===== src/rtl/ghost_mode_scheduler_if.sv =====
// Control and status bundle between the game core and the ghost mode scheduler.
// The game core is the master; the scheduler is the slave.
interface ghost_mode_scheduler_if;
  logic       start;
  logic       pause;
  logic       powerPellet;
  logic       isScatter;
  logic       isChase;
  logic       isFrightened;
  logic       frightFlash;
  logic       reversePulse;
  logic [2:0] phaseIdx;
  logic       gameTick;

  modport master (
    output start, pause, powerPellet,
    input  isScatter, isChase, isFrightened, frightFlash, reversePulse, phaseIdx, gameTick
  );

  modport slave (
    input  start, pause, powerPellet,
    output isScatter, isChase, isFrightened, frightFlash, reversePulse, phaseIdx, gameTick
  );
endinterface


===== src/rtl/ghost_mode_scheduler.sv =====
// Global ghost mode sequencer: 60 Hz tick divider, scatter/chase phase schedule
// and a power-pellet frightened override that freezes the phase timer.
module ghost_mode_scheduler #(
  parameter int TICK_DIV   = 416_666,
  parameter int SCAT_LONG  = 420,
  parameter int SCAT_SHORT = 300,
  parameter int CHASE_LEN  = 1200,
  parameter int FRIGHT_LEN = 360,
  parameter int FLASH_LEN  = 120
) (
  input logic                  clk,
  input logic                  reset,
  ghost_mode_scheduler_if.slave bus
);

  localparam int DIV_W = (TICK_DIV > 1) ? $clog2(TICK_DIV) : 1;

  typedef enum logic [1:0] {
    IDLE    = 2'd0,
    SCATTER = 2'd1,
    CHASE   = 2'd2,
    FRIGHT  = 2'd3
  } state_t;

  state_t           state_q, state_d;
  logic [DIV_W-1:0] div_q, div_d;
  logic [2:0]       phase_q, phase_d;
  logic [2:0]       next_phase_s;
  logic [11:0]      ptmr_q, ptmr_d;
  logic [11:0]      ftmr_q, ftmr_d;
  logic             tick_s;
  logic             rev_d;
  logic             flash_d;
  logic             scat_q, chase_q, fright_q, flash_q, rev_q, tick_q;

  // Phase 7 is endless chase, so its length is never consumed.
  function automatic logic [11:0] phase_len(input logic [2:0] idx);
    logic [11:0] len;
    case (idx)
      3'd0, 3'd2:       len = 12'(SCAT_LONG);
      3'd4, 3'd6:       len = 12'(SCAT_SHORT);
      3'd1, 3'd3, 3'd5: len = 12'(CHASE_LEN);
      default:          len = 12'd0;
    endcase
    return len;
  endfunction

  // Game tick divider, frozen in IDLE and while paused.
  always_comb begin
    tick_s = 1'b0;
    div_d  = div_q;
    if ((state_q != IDLE) && !bus.pause) begin
      if (div_q == DIV_W'(TICK_DIV - 1)) begin
        div_d  = '0;
        tick_s = 1'b1;
      end else begin
        div_d = div_q + 1'b1;
      end
    end else begin
      div_d = div_q;
    end
  end

  // Mode sequencing; a pellet always beats a coincident phase or fright expiry.
  always_comb begin
    state_d      = state_q;
    phase_d      = phase_q;
    ptmr_d       = ptmr_q;
    ftmr_d       = ftmr_q;
    rev_d        = 1'b0;
    next_phase_s = phase_q + 3'd1;
    case (state_q)
      IDLE: begin
        if (bus.start) begin
          state_d = SCATTER;
          phase_d = 3'd0;
          ptmr_d  = phase_len(3'd0);
        end else begin
          state_d = IDLE;
        end
      end
      SCATTER, CHASE: begin
        if (bus.powerPellet) begin
          state_d = FRIGHT;
          ftmr_d  = 12'(FRIGHT_LEN);
          rev_d   = 1'b1;
        end else if (tick_s && (phase_q != 3'd7)) begin
          if (ptmr_q == 12'd1) begin
            phase_d = next_phase_s;
            ptmr_d  = phase_len(next_phase_s);
            state_d = next_phase_s[0] ? CHASE : SCATTER;
            rev_d   = 1'b1;
          end else begin
            ptmr_d = ptmr_q - 12'd1;
          end
        end else begin
          ptmr_d = ptmr_q;
        end
      end
      FRIGHT: begin
        if (bus.powerPellet) begin
          ftmr_d = 12'(FRIGHT_LEN);
        end else if (tick_s) begin
          if (ftmr_q == 12'd1) begin
            state_d = phase_q[0] ? CHASE : SCATTER;
          end else begin
            ftmr_d = ftmr_q - 12'd1;
          end
        end else begin
          ftmr_d = ftmr_q;
        end
      end
      default: begin
        state_d = IDLE;
      end
    endcase
    flash_d = (state_d == FRIGHT) && (ftmr_d <= 12'(FLASH_LEN));
  end

  // State, timers and output flops decoded from the next state.
  always_ff @(posedge clk or posedge reset) begin
    if (reset) begin
      state_q  <= IDLE;
      div_q    <= '0;
      phase_q  <= 3'd0;
      ptmr_q   <= 12'd0;
      ftmr_q   <= 12'd0;
      scat_q   <= 1'b0;
      chase_q  <= 1'b0;
      fright_q <= 1'b0;
      flash_q  <= 1'b0;
      rev_q    <= 1'b0;
      tick_q   <= 1'b0;
    end else begin
      state_q  <= state_d;
      div_q    <= div_d;
      phase_q  <= phase_d;
      ptmr_q   <= ptmr_d;
      ftmr_q   <= ftmr_d;
      scat_q   <= (state_d == SCATTER);
      chase_q  <= (state_d == CHASE);
      fright_q <= (state_d == FRIGHT);
      flash_q  <= flash_d;
      rev_q    <= rev_d;
      tick_q   <= tick_s;
    end
  end

  assign bus.isScatter    = scat_q;
  assign bus.isChase      = chase_q;
  assign bus.isFrightened = fright_q;
  assign bus.frightFlash  = flash_q;
  assign bus.reversePulse = rev_q;
  assign bus.phaseIdx     = phase_q;
  assign bus.gameTick     = tick_q;

endmodule


===== src/flat_wrapper.sv =====
// flat-port wrapper written by rule: the top's interface ports become plain ports
module ghost_mode_scheduler_flat 
#(
  parameter int TICK_DIV   = 416_666,
  parameter int SCAT_LONG  = 420,
  parameter int SCAT_SHORT = 300,
  parameter int CHASE_LEN  = 1200,
  parameter int FRIGHT_LEN = 360,
  parameter int FLASH_LEN  = 120
)
  (clk, reset, bus_start, bus_pause, bus_powerPellet, bus_isScatter, bus_isChase, bus_isFrightened, bus_frightFlash, bus_reversePulse, bus_phaseIdx, bus_gameTick);
  ghost_mode_scheduler_if bus_i ();
  input logic clk;
  input logic reset;
  input wire logic [$bits(bus_i.start)-1:0] bus_start;
  input wire logic [$bits(bus_i.pause)-1:0] bus_pause;
  input wire logic [$bits(bus_i.powerPellet)-1:0] bus_powerPellet;
  output wire logic [$bits(bus_i.isScatter)-1:0] bus_isScatter;
  output wire logic [$bits(bus_i.isChase)-1:0] bus_isChase;
  output wire logic [$bits(bus_i.isFrightened)-1:0] bus_isFrightened;
  output wire logic [$bits(bus_i.frightFlash)-1:0] bus_frightFlash;
  output wire logic [$bits(bus_i.reversePulse)-1:0] bus_reversePulse;
  output wire logic [$bits(bus_i.phaseIdx)-1:0] bus_phaseIdx;
  output wire logic [$bits(bus_i.gameTick)-1:0] bus_gameTick;
  assign bus_i.start = bus_start;
  assign bus_i.pause = bus_pause;
  assign bus_i.powerPellet = bus_powerPellet;
  assign bus_isScatter = bus_i.isScatter;
  assign bus_isChase = bus_i.isChase;
  assign bus_isFrightened = bus_i.isFrightened;
  assign bus_frightFlash = bus_i.frightFlash;
  assign bus_reversePulse = bus_i.reversePulse;
  assign bus_phaseIdx = bus_i.phaseIdx;
  assign bus_gameTick = bus_i.gameTick;
  ghost_mode_scheduler #(.TICK_DIV(TICK_DIV), .SCAT_LONG(SCAT_LONG), .SCAT_SHORT(SCAT_SHORT), .CHASE_LEN(CHASE_LEN), .FRIGHT_LEN(FRIGHT_LEN), .FLASH_LEN(FLASH_LEN)) u_core (.clk(clk), .reset(reset), .bus(bus_i));
endmodule

===== config.mk =====
export PLATFORM = ihp-sg13g2
export DESIGN_NAME = ghost_mode_scheduler_flat
export DESIGN_NICKNAME = d
export VERILOG_FILES = /design/src/rtl/ghost_mode_scheduler_if.sv /design/src/rtl/ghost_mode_scheduler.sv /design/src/flat_wrapper.sv
export SDC_FILE = /design/constraint.sdc
export NUM_CORES = 1
export LEC_CHECK = 0
export BUFFER_PORTS_ARGS = -buffer_cell sg13g2_buf_2
export CORE_ASPECT_RATIO = 1.2
export CORE_MARGIN = 20
export CORE_UTILIZATION = 55
export DETAILED_ROUTE_END_ITERATION = 7
export PLACE_DENSITY_LB_ADDON = 0.12
export SYNTH_ARGS = -nofsm -noshare
export SYNTH_HDL_FRONTEND = slang
export SYNTH_SLANG_ARGS = --single-unit
export TNS_END_PERCENT = 5

===== constraint.sdc =====
create_clock -name clk -period 2 [get_ports clk]
set_clock_uncertainty 0.15 [all_clocks]
set_input_delay 0.1 -clock clk [delete_from_list [all_inputs] [get_ports clk]]
set_output_delay 0.1 -clock clk [all_outputs]
set_load 0.05 [all_outputs]

==> results of run 1 <==
==> cell usage after synthesis (7+ instances only) <==
cell,count,area share
nor2_1,38,0.050
nor2b_1,7,0.011
nand2b_1,8,0.013
xor2_1,13,0.034
o21ai_1,29,0.047
nor3_1,15,0.024
a21oi_1,27,0.044
buf_1,8,0.010
and2_1,9,0.015
dfrbpq_1,54,0.48
nand2_1,30,0.039
nand3_1,17,0.028
nor4_1,9,0.018
xnor2_1,12,0.031
inv_1,23,0.023
nand4_1,12,0.023
==> through the flow <==
stage / hold slack [ns] / instances
floorplan: 0.0594 / 356
global placement: 0.117 / 386
detailed placement: 0.127 / 386
CTS: 0.138 / 401
global route: 0.157 / 401
finish: 0.134 / 401
==> routing by layer <==
| layer | vias up | GRT usage | part of all wire |
|---|---|---|---|
| Metal1 | 1376 | - | - |
| Metal2 | 1162 | 0.190 | 0.54 |
| Metal3 | 75 | 0.0967 | 0.42 |
| Metal4 | 0 | 0 | 0.042 |
| Metal5 | - | 0 | 0 |
==> cell usage in the layout, fill, tap and decap left out, drive strengths merged, types with 5 or more instances in the layout <==
cell,count
a21o,5
a21oi,27
a22oi,5
and2,9
buf,50
dfrbpq,54
inv,26
nand2,30
nand2b,9
nand3,17
nand4,12
nor2,39
nor2b,7
nor3,16
nor4,12
o21ai,29
xnor2,12
xor2,13
==> where the power goes <==
part           switching [mW]  internal (mW)
combinational           0.124          0.109
sequential             0.0833           1.60
clock                   0.226          0.169
total                   0.433           1.88
==> how the worst max path moves through the flow <==
| stage | endpoint |
|---|---|
| after global placement | u_core.bus.frightFlash |
| final | u_core.div_q[16] |
| after CTS | u_core.div_q[16] |
| after detailed placement | u_core.bus.frightFlash |
| after floorplan | u_core.bus.frightFlash |
| after global routing | u_core.div_q[16] |
==> registers in the layout, indices dropped and copies added (netlist names) <==
register / count
u_core.bus.frightFlash: 1
u_core.bus.gameTick: 1
u_core.bus.isChase: 1
u_core.bus.isFrightened: 1
u_core.bus.isScatter: 1
u_core.bus.phaseIdx: 3
u_core.bus.reversePulse: 1
u_core.div_q: 19
u_core.ftmr_q: 12
u_core.ptmr_q: 12
u_core.state_q: 2
==> cells by family (layout without fill, tap and decap cells) <==
kind of cell | after synthesis | after routing | share of synthesized area
compound gates | 69 | 69 | 0.120
xor+xnor | 25 | 25 | 0.0653
buf+inv | 35 | 80 | 0.0392
flops | 54 | 54 | 0.476
mux | 5 | 5 | 0.0199
simple gates | 168 | 168 | 0.280
==> cell type report <==
type | count | area [um^2]
fill | 513 | 3640
multi-input combinational | 267 | 2700
sequential | 54 | 2650
timing repair buffer | 45 | 392
inverter | 24 | 132
clock buffer | 9 | 131
clock inverter | 2 | 10.9
==> critical path: cells and delay by family <==
kind,cells,cell delay [ns]
buf+inv,2,0.45
simple gates,6,1.13
xor+xnor,1,0.12
==> reports/results.ini, run 1 <==
[run_status]
outcome=finished, final reports clean

[cts]
cts_tree=built
cts-root-buf=buf_4
cts_sinks=54
clockBufferDepth=2
cts-buffers-inserted=9
clkLatencyLatePin_ns=0.23
htree_levels=3
ctsResizeCount=0
cts_setup_buffers=0
holdBufCountCts=4
clkTransAtPathRegs_ns=0.05

[route]
antenna_left=0
drt-metal2-wl_um=5040
metal4_length_um=391
drt_pass1_iterations=4
vias=2613
wl_per_cell_um=23.2
drcViolationCount=0
vias_per_cell=6.52
wl_um=9310
drtIter0Drc=193
route.metal3.wl_um=3880

[setup_path]
path_class=input port to flip-flop
cpPeakStageDelay_ns=0.36
r2r-start=u_core.div_q[1]
ff2ff_path_depth=8
crit_start=bus_pause
cp-end-kind=flip-flop
setup.worst_path.start_class=input port
path_max_fanout=5
r2r_end=u_core.bus.frightFlash
crit_chain=dlygate4sd3_1 -> buf_2 -> nand2b_1 -> nor4_1 -> and2_1 -> nand3_1 -> nor3_1 -> nand4_1 -> xnor2_1
crit_path_top_delay_cell=dlygate4sd3_1
arrival_ns=1.80
worstPathRequired_ns=1.97
r2r_slack_ns=0.24

[synth]
synth_ff_type=dfrbpq_1
syn_area_mm2=0.00556
ys_seq_elements=54
synth_cell_types=33
synth_cells=356
avgSynthCellArea_um2=15.6
seq_area_frac_synth=0.476
synth_warnings=1
syn-num-nets=361

[die]
ioPinCount=14
die-width_um=132
num_rows=28
start_util=0.576
die_h_um=150
dieArea_mm2=0.0198
coreArea_mm2=0.00965
num_tap_cells=0

[sta]
drv_fanout=0
finalCriticalPeriod_ns=1.83
fin_ws_ns=0.166
slew_violations=0
timing.fmax_ghz=0.545
worst_pin_slew_ns=0.334
rsz0062_at_grt=no
setup-violations-final=0
maxSlewHeadroom=0.867
hold_viol=0
period_share=0.917
tns_ns=0

[hold_path]
min_from=u_core.div_q[0]
hold_path_depth=1
hp-class=flip-flop to flip-flop
whs_endpoint=u_core.div_q[0]

[global_route]
grt_pass1_wl_um=15200
overflow=0
grt_max_degree=9
antenna_found_initial=0
grtUsageTotal=0.0683
grt_pass1_vias=2570

[placed_design]
place_area_mm2=0.00580
port_buffers=13
preCtsSetupSlack_ns=0.279
place.gp.congestion=0.458
place_hpwl_um=7100

[cells_and_area]
drive_above_1_share=0.0798
nets=406
insertedDiodeCount=0
final_area_mm2=0.00601
syn2layout_area_growth_pct=8.06
fin_util=0.623

[pwr]
power_mw=2.31
p_per_area_mw_per_mm2=384
leakagePower_nw=253
ir_worst_vdd_v=0.00300

[run]
drv_cap=0

Power figures use the tool's default switching activity.
==> run 2: changes to the inputs <==
CAP_MARGIN = 10   (was unset)
CELL_PAD_IN_SITES_DETAIL_PLACEMENT = 0   (was unset)
CELL_PAD_IN_SITES_GLOBAL_PLACEMENT = 1   (was unset)
CORE_UTILIZATION = 49   (was 55)
SKIP_LAST_GASP = 1   (was unset)
==> run 2 against run 1 <==
Effect of this change: die area increased by 8.7%; cell count increased by 0.50%; first-iteration DRC count decreased by 2.6%; total power increased by 0.55%; largest cell class unchanged; non-clock buffer count increased by 2; hold slack got worse by 0.084 ns; clock-buffer cell count unchanged; critical endpoint unchanged; core utilization decreased by 7.5 points; sequential power about the same.
==> reports/results.ini, run 2 (synthesis results as in run 1) <==
[run_status]
outcome=finished, final reports clean

[die]
ioPinCount=14  ; unchanged
dieArea_mm2=0.0215  ; +8.7%
num_tap_cells=0  ; unchanged
die_h_um=157  ; +4.4%
num_rows=30  ; +7.1%
start_util=0.506  ; -0.0704
die-width_um=137  ; +4.1%
coreArea_mm2=0.0110  ; +14%

[cells_and_area]
seqCellArea_mm2=0.00265  ; unchanged
multi_input_area_mm2=0.00270  ; unchanged
insertedDiodeCount=0  ; unchanged
syn2layout_area_growth_pct=8.25
reg_top3=u_core.div_q (19), u_core.ftmr_q (12), u_core.ptmr_q (12)
nets=408  ; +0.49%
drive_above_1_share=0.0794  ; -0.000396
final_common_cell=dfrbpq_1
mostFrequentLayoutCells=dfrbpq_1, nor2_1, nand2_1
fillCellCount=641  ; +25%
regMostFlops=u_core.div_q
largest_reg_flops=19  ; unchanged
fin_util=0.548  ; -0.0750

[setup_path]
worstPathRequired_ns=1.97  ; about the same
path_max_fanout=5  ; unchanged
crit_chain=dlygate4sd3_1 -> buf_2 -> nand2b_1 -> nor4_1 -> and2_1 -> nand3_1 -> nor3_1 -> nand4_1 -> xnor2_1
setup.worst_path.start_class=input port
r2r_slack_ns=0.22  ; -0.02 ns
cp_top_family=simple AND/OR/NAND/NOR gates
arrival_ns=1.87  ; +0.07 ns
crit_path_top_delay_cell=dlygate4sd3_1
cpPeakStageDelay_ns=0.37  ; about the same
r2r-start=u_core.div_q[1]
path_class=input port to flip-flop
cp-end-kind=flip-flop
path_buf_inv=2  ; unchanged
ff2ff_path_depth=8  ; unchanged
r2r_end=u_core.bus.frightFlash

[sta]
rsz0062_at_grt=no
tns_ns=0  ; unchanged
worst_pin_slew_ns=0.357  ; +0.0238 ns
timing.fmax_ghz=0.528  ; -3.2%
drv_fanout=0  ; unchanged
setup-violations-final=0  ; unchanged
finalCriticalPeriod_ns=1.90  ; +0.0616 ns
slew_violations=0  ; unchanged
period_share=0.948  ; +0.0308
hold_slack_ns=0.0504  ; -0.0837 ns
maxSlewHeadroom=0.857  ; -0.00949
hold_viol=0  ; unchanged

[route]
antenna_left=0  ; unchanged
vias_per_cell=6.60  ; +1.2%
route.metal3.wl_um=3910  ; +0.59%
metal4_length_um=318  ; -19%
vias=2658  ; +1.7%
drt-metal2-wl_um=5400  ; +7.1%
wl_um=9620  ; +3.3%
drtIter0Drc=188  ; -2.6%
wl_per_cell_um=23.9  ; +2.8%
drcViolationCount=0  ; unchanged
drt_pass1_iterations=4  ; unchanged

[global_route]
antenna_found_initial=0  ; unchanged
grt_max_degree=9  ; unchanged
grt_pass1_wl_um=16100  ; +5.5%
grtUsageTotal=0.0655  ; -0.00287
grt_pass1_vias=2654  ; +3.3%
overflow=0  ; unchanged

[cts]
htree_levels=3  ; unchanged
clockBufferDepth=2  ; unchanged
clkLatencyLatePin_ns=0.24  ; about the same
cts_sinks=54  ; unchanged
cts-root-buf=buf_4
cts-buffers-inserted=9  ; unchanged
ctsResizeCount=0  ; unchanged
clkTransAtPathRegs_ns=0.05  ; about the same
cts_tree=built

[hold_path]
hp-class=input port to asynchronous set/reset pin

[placed_design]
port_buffers=13  ; unchanged
place.gp.congestion=0.490  ; +7.0%
place_hpwl_um=7390  ; +4.1%

[pwr]
p_per_area_mw_per_mm2=386  ; +0.37%
ir_worst_vdd_v=0.00332  ; +11%
leakagePower_nw=329  ; +30%

[run]
drv_cap=0  ; unchanged

-- run 2: cell types whose count changed in the layout (fill, tap and decap cells not counted), sizes merged --
cell | before | now
buf | 50 | 53
dlygate4sd3 | 4 | 3
-- run 2: power by group --
| part | switching (mW) | total [mW] | internal (mW) |
|---|---|---|---|
| Sequential | 0.0842 | 1.68 | 1.60 |
| Clock | 0.224 | 0.393 | 0.169 |
| Combinational | 0.136 | 0.247 | 0.111 |
-- run 2: timing repair --
item	in CTS	in global routing
hold buffers	3	0
hold endpoints to repair	4	0
setup buffers	0	2
setup endpoints to repair	0	1
-- run 2: how the worst max path moves through the flow --
| stage | to | from | slack, ns | cells past startpoint |
|---|---|---|---|---|
| after floorplan | u_core.bus.frightFlash | u_core.div_q[1] | 0.36 | 8 |
| after global placement | u_core.bus.frightFlash | u_core.div_q[1] | 0.28 | 8 |
| after detailed placement | u_core.bus.frightFlash | u_core.div_q[1] | 0.18 | 8 |
| after CTS | u_core.bus.frightFlash | bus_pause | 0.14 | 10 |
| after global routing | u_core.div_q[16] | bus_pause | 0.05 | 9 |
| final | u_core.div_q[16] | bus_pause | 0.10 | 9 |
-- run 2: metal layers --
layer	GRT usage	up-vias	part of all wire
Metal4	0.00404	0	0.033
Metal1	-	1380	-
Metal3	0.0909	51	0.41
Metal5	0	-	0
Metal2	0.181	1227	0.56
-- run 2: layout make-up --
class,count,share of cell area
Sequential cell,54,0.439
Inverter,24,0.0220
Timing Repair Buffer,47,0.0669
Multi-Input combinational cell,267,0.448
Clock buffer,9,0.0217
Clock inverter,2,0.00181
-- run 2: worst register-to-register path: stages (launching register included) --
cell	delay [ns]
dfrbpq_1	0.22
or4_1	0.23
nor4_2	0.14
nand3_1	0.15
buf_1	0.14
nor4_1	0.21
or3_1	0.15
a221oi_1	0.10
nor4_2	0.15
-- run 2: through the flow --
stage | setup WS, ns | std cells | power, mW | instance area, um^2
after floorplan | 0.362 | 356 | 1.86 | 5560
after global placement | 0.280 | 387 | 1.93 | 5810
after detailed placement | 0.180 | 387 | 1.94 | 5810
after CTS | 0.140 | 401 | 2.34 | 6000
after global routing | 0.0478 | 403 | 2.42 | 6020
final | 0.105 | 403 | 2.32 | 6020
==> run 3: changes to the inputs <==
==> constraint.sdc (replaced) <==
create_clock -name clk -period 2 [get_ports clk]
set_clock_uncertainty 0.15 [all_clocks]
set_input_delay 0.4 -clock clk [delete_from_list [all_inputs] [get_ports clk]]
set_output_delay 0.4 -clock clk [all_outputs]
set_load 0.05 [all_outputs]
==> run 3 against run 2 <==
Effect of this change: total power is 0.33% lower; sequential share of layout area is essentially flat; sequential cell count stayed put.
==> reports/results.ini, run 3 (synthesis results as in run 1) <==
[setup_path]
r2r_end=u_core.bus.frightFlash
worstPathRequired_ns=1.95  ; -0.02 ns
arrival_ns=1.71  ; -0.16 ns
path_class=flip-flop to flip-flop
ff2ff_path_depth=8  ; unchanged
cp-end-kind=flip-flop
path_max_fanout=8  ; +3
r2r-start=u_core.state_q[1]
setup.worst_path.start_class=flip-flop
r2r_slack_ns=0.24  ; +0.02 ns

[hold_path]
hold_path_depth=1
hp-class=flip-flop to flip-flop
min_from=u_core.div_q[0]
whs_endpoint=u_core.div_q[0]

[pwr]
p_int_mw=1.88  ; about the same
p_comb_frac=0.102  ; -0.004
ir_worst_vdd_v=0.00551  ; +66%
p_per_area_mw_per_mm2=385  ; -0.27%
pwr-share-seq=0.727  ; +0.002
pwr-share-clk=0.171  ; +0.002
switchingPower_uw=438  ; -1.3%
switching_share=0.189  ; -0.00190
leakagePower_nw=327  ; -0.52%

[run_status]
outcome=finished, final reports clean

[cts]
holdBufCountCts=0  ; -3
cts-root-buf=buf_4
clockBufferDepth=2  ; unchanged
clkTransAtPathRegs_ns=0.05  ; about the same
ctsResizeCount=0  ; unchanged
cts-buffers-inserted=9  ; unchanged
cts_tree=built
cts_setup_buffers=0  ; unchanged
clkLatencyLatePin_ns=0.24  ; about the same
cts_sinks=54  ; unchanged
htree_levels=3  ; unchanged

[cells_and_area]
fillCellCount=649  ; +1.2%
nets=412  ; +0.98%
syn2layout_area_growth_pct=8.19  ; about the same
instances_no_fill=407  ; +0.99%
drive_above_1_share=0.0786  ; -0.000780
mostFrequentLayoutCells=dfrbpq_1, nor2_1, buf_1
final_common_cell=dfrbpq_1
largest_reg_flops=19  ; unchanged
reg_top3=u_core.div_q (19), u_core.ftmr_q (12), u_core.ptmr_q (12)
insertedDiodeCount=0  ; unchanged
regMostFlops=u_core.div_q
multi_input_area_mm2=0.00270  ; unchanged
seqCellArea_mm2=0.00265  ; unchanged

[global_route]
grt_pass1_vias=2693  ; +1.5%
grt_pass1_wl_um=15900  ; -1.4%
grt_max_degree=9  ; unchanged
overflow=0  ; unchanged
grtUsageTotal=0.0641  ; -0.00132
antenna_found_initial=0  ; unchanged

[die]
start_util=0.506  ; unchanged
ioPinCount=14  ; unchanged
die-width_um=137  ; unchanged
num_tap_cells=0  ; unchanged
num_rows=30  ; unchanged
coreArea_mm2=0.0110  ; unchanged
dieArea_mm2=0.0215  ; unchanged
die_h_um=157  ; unchanged

[run]
drv_cap=0  ; unchanged

[route]
vias_per_cell=6.41  ; -2.8%
drt_pass1_iterations=4  ; unchanged
wl_um=9290  ; -3.4%
drt-metal2-wl_um=5250  ; -2.7%
vias=2610  ; -1.8%
wl_per_cell_um=22.8  ; -4.3%
metal4_length_um=235  ; -26%
drtIter0Drc=129  ; -31%
antenna_left=0  ; unchanged
drcViolationCount=0  ; unchanged
route.metal3.wl_um=3810  ; -2.6%

[sta]
period_share=0.881  ; -0.0667
finalCriticalPeriod_ns=1.76  ; -0.133 ns
tns_ns=0  ; unchanged
drv_fanout=0  ; unchanged
hold_viol=0  ; unchanged
timing.fmax_ghz=0.568  ; +7.6%
slew_violations=0  ; unchanged
worst_pin_slew_ns=0.360  ; +0.00307 ns
rsz0062_at_grt=no
maxSlewHeadroom=0.856  ; -0.00123
setup-violations-final=0  ; unchanged

[placed_design]
port_buffers=13  ; unchanged
placedCellCount=396  ; +2.3%
place_hpwl_um=7330  ; -0.75%
place.gp.congestion=0.494  ; +0.71%

run 3: layer usage:
metal / GRT usage / part of all wire / vias to the layer above
Metal1: - / - / 1393
Metal2: 0.175 / 0.57 / 1166
Metal3: 0.0938 / 0.41 / 51
Metal4: 0 / 0.025 / 0
Metal5: 0 / 0 / -
run 3: how the worst max path moves through the flow:
stage / startpoint / end / slack [ns] / cells after the start
3_5_place_dp: bus_pause / u_core.bus.frightFlash / 0.08 / 9
5_1_grt: u_core.state_q[1] / u_core.ptmr_q[11] / 0.03 / 8
4_1_cts: u_core.state_q[1] / u_core.bus.frightFlash / 0.22 / 8
6_report: u_core.state_q[1] / u_core.bus.frightFlash / 0.24 / 8
2_1_floorplan: bus_pause / u_core.div_q[16] / 0.21 / 7
3_3_place_gp: bus_pause / u_core.ptmr_q[6] / 0.12 / 9
run 3: power groups by stage:
stage	Combinational (mW)	Clock (mW)	Sequential, mW
6_report	0.236	0.396	1.68
5_1_grt	0.268	0.447	1.69
4_1_cts	0.238	0.415	1.68
3_5_place_dp	0.235	0	1.70
3_3_place_gp	0.232	0	1.70
2_1_floorplan	0.181	0	1.68
run 3: cell type report:
type / count / area share
clock inverters: 2 / 0.00181
repair buffers: 51 / 0.0663
inverters: 24 / 0.0220
clock buffers: 9 / 0.0217
multi-input cells: 267 / 0.448
flip-flops and latches: 54 / 0.440
run 3: through the flow:
stage | utilization | setup slack, ns | power [mW] | hold WS, ns | instance area [um^2]
2_1_floorplan | - | 0.208 | 1.86 | 0.106 | 5560
3_3_place_gp | 0.534 | 0.124 | 1.93 | 0.119 | 5880
3_5_place_dp | 0.534 | 0.0827 | 1.94 | 0.121 | 5880
4_1_cts | 0.547 | 0.225 | 2.33 | 0.140 | 6020
5_1_grt | 0.547 | 0.0309 | 2.41 | 0.164 | 6020
6_report | 0.547 | 0.238 | 2.32 | 0.133 | 6020
run 3: worst max-delay path, cell delays in order (launching register included):
cell      delay, ns
dfrbpq_1       0.29
nor2_2         0.15
nor3_2         0.15
nand3_1        0.16
buf_1          0.15
nor4_1         0.20
or3_1          0.14
a221oi_1       0.09
nor4_2         0.13
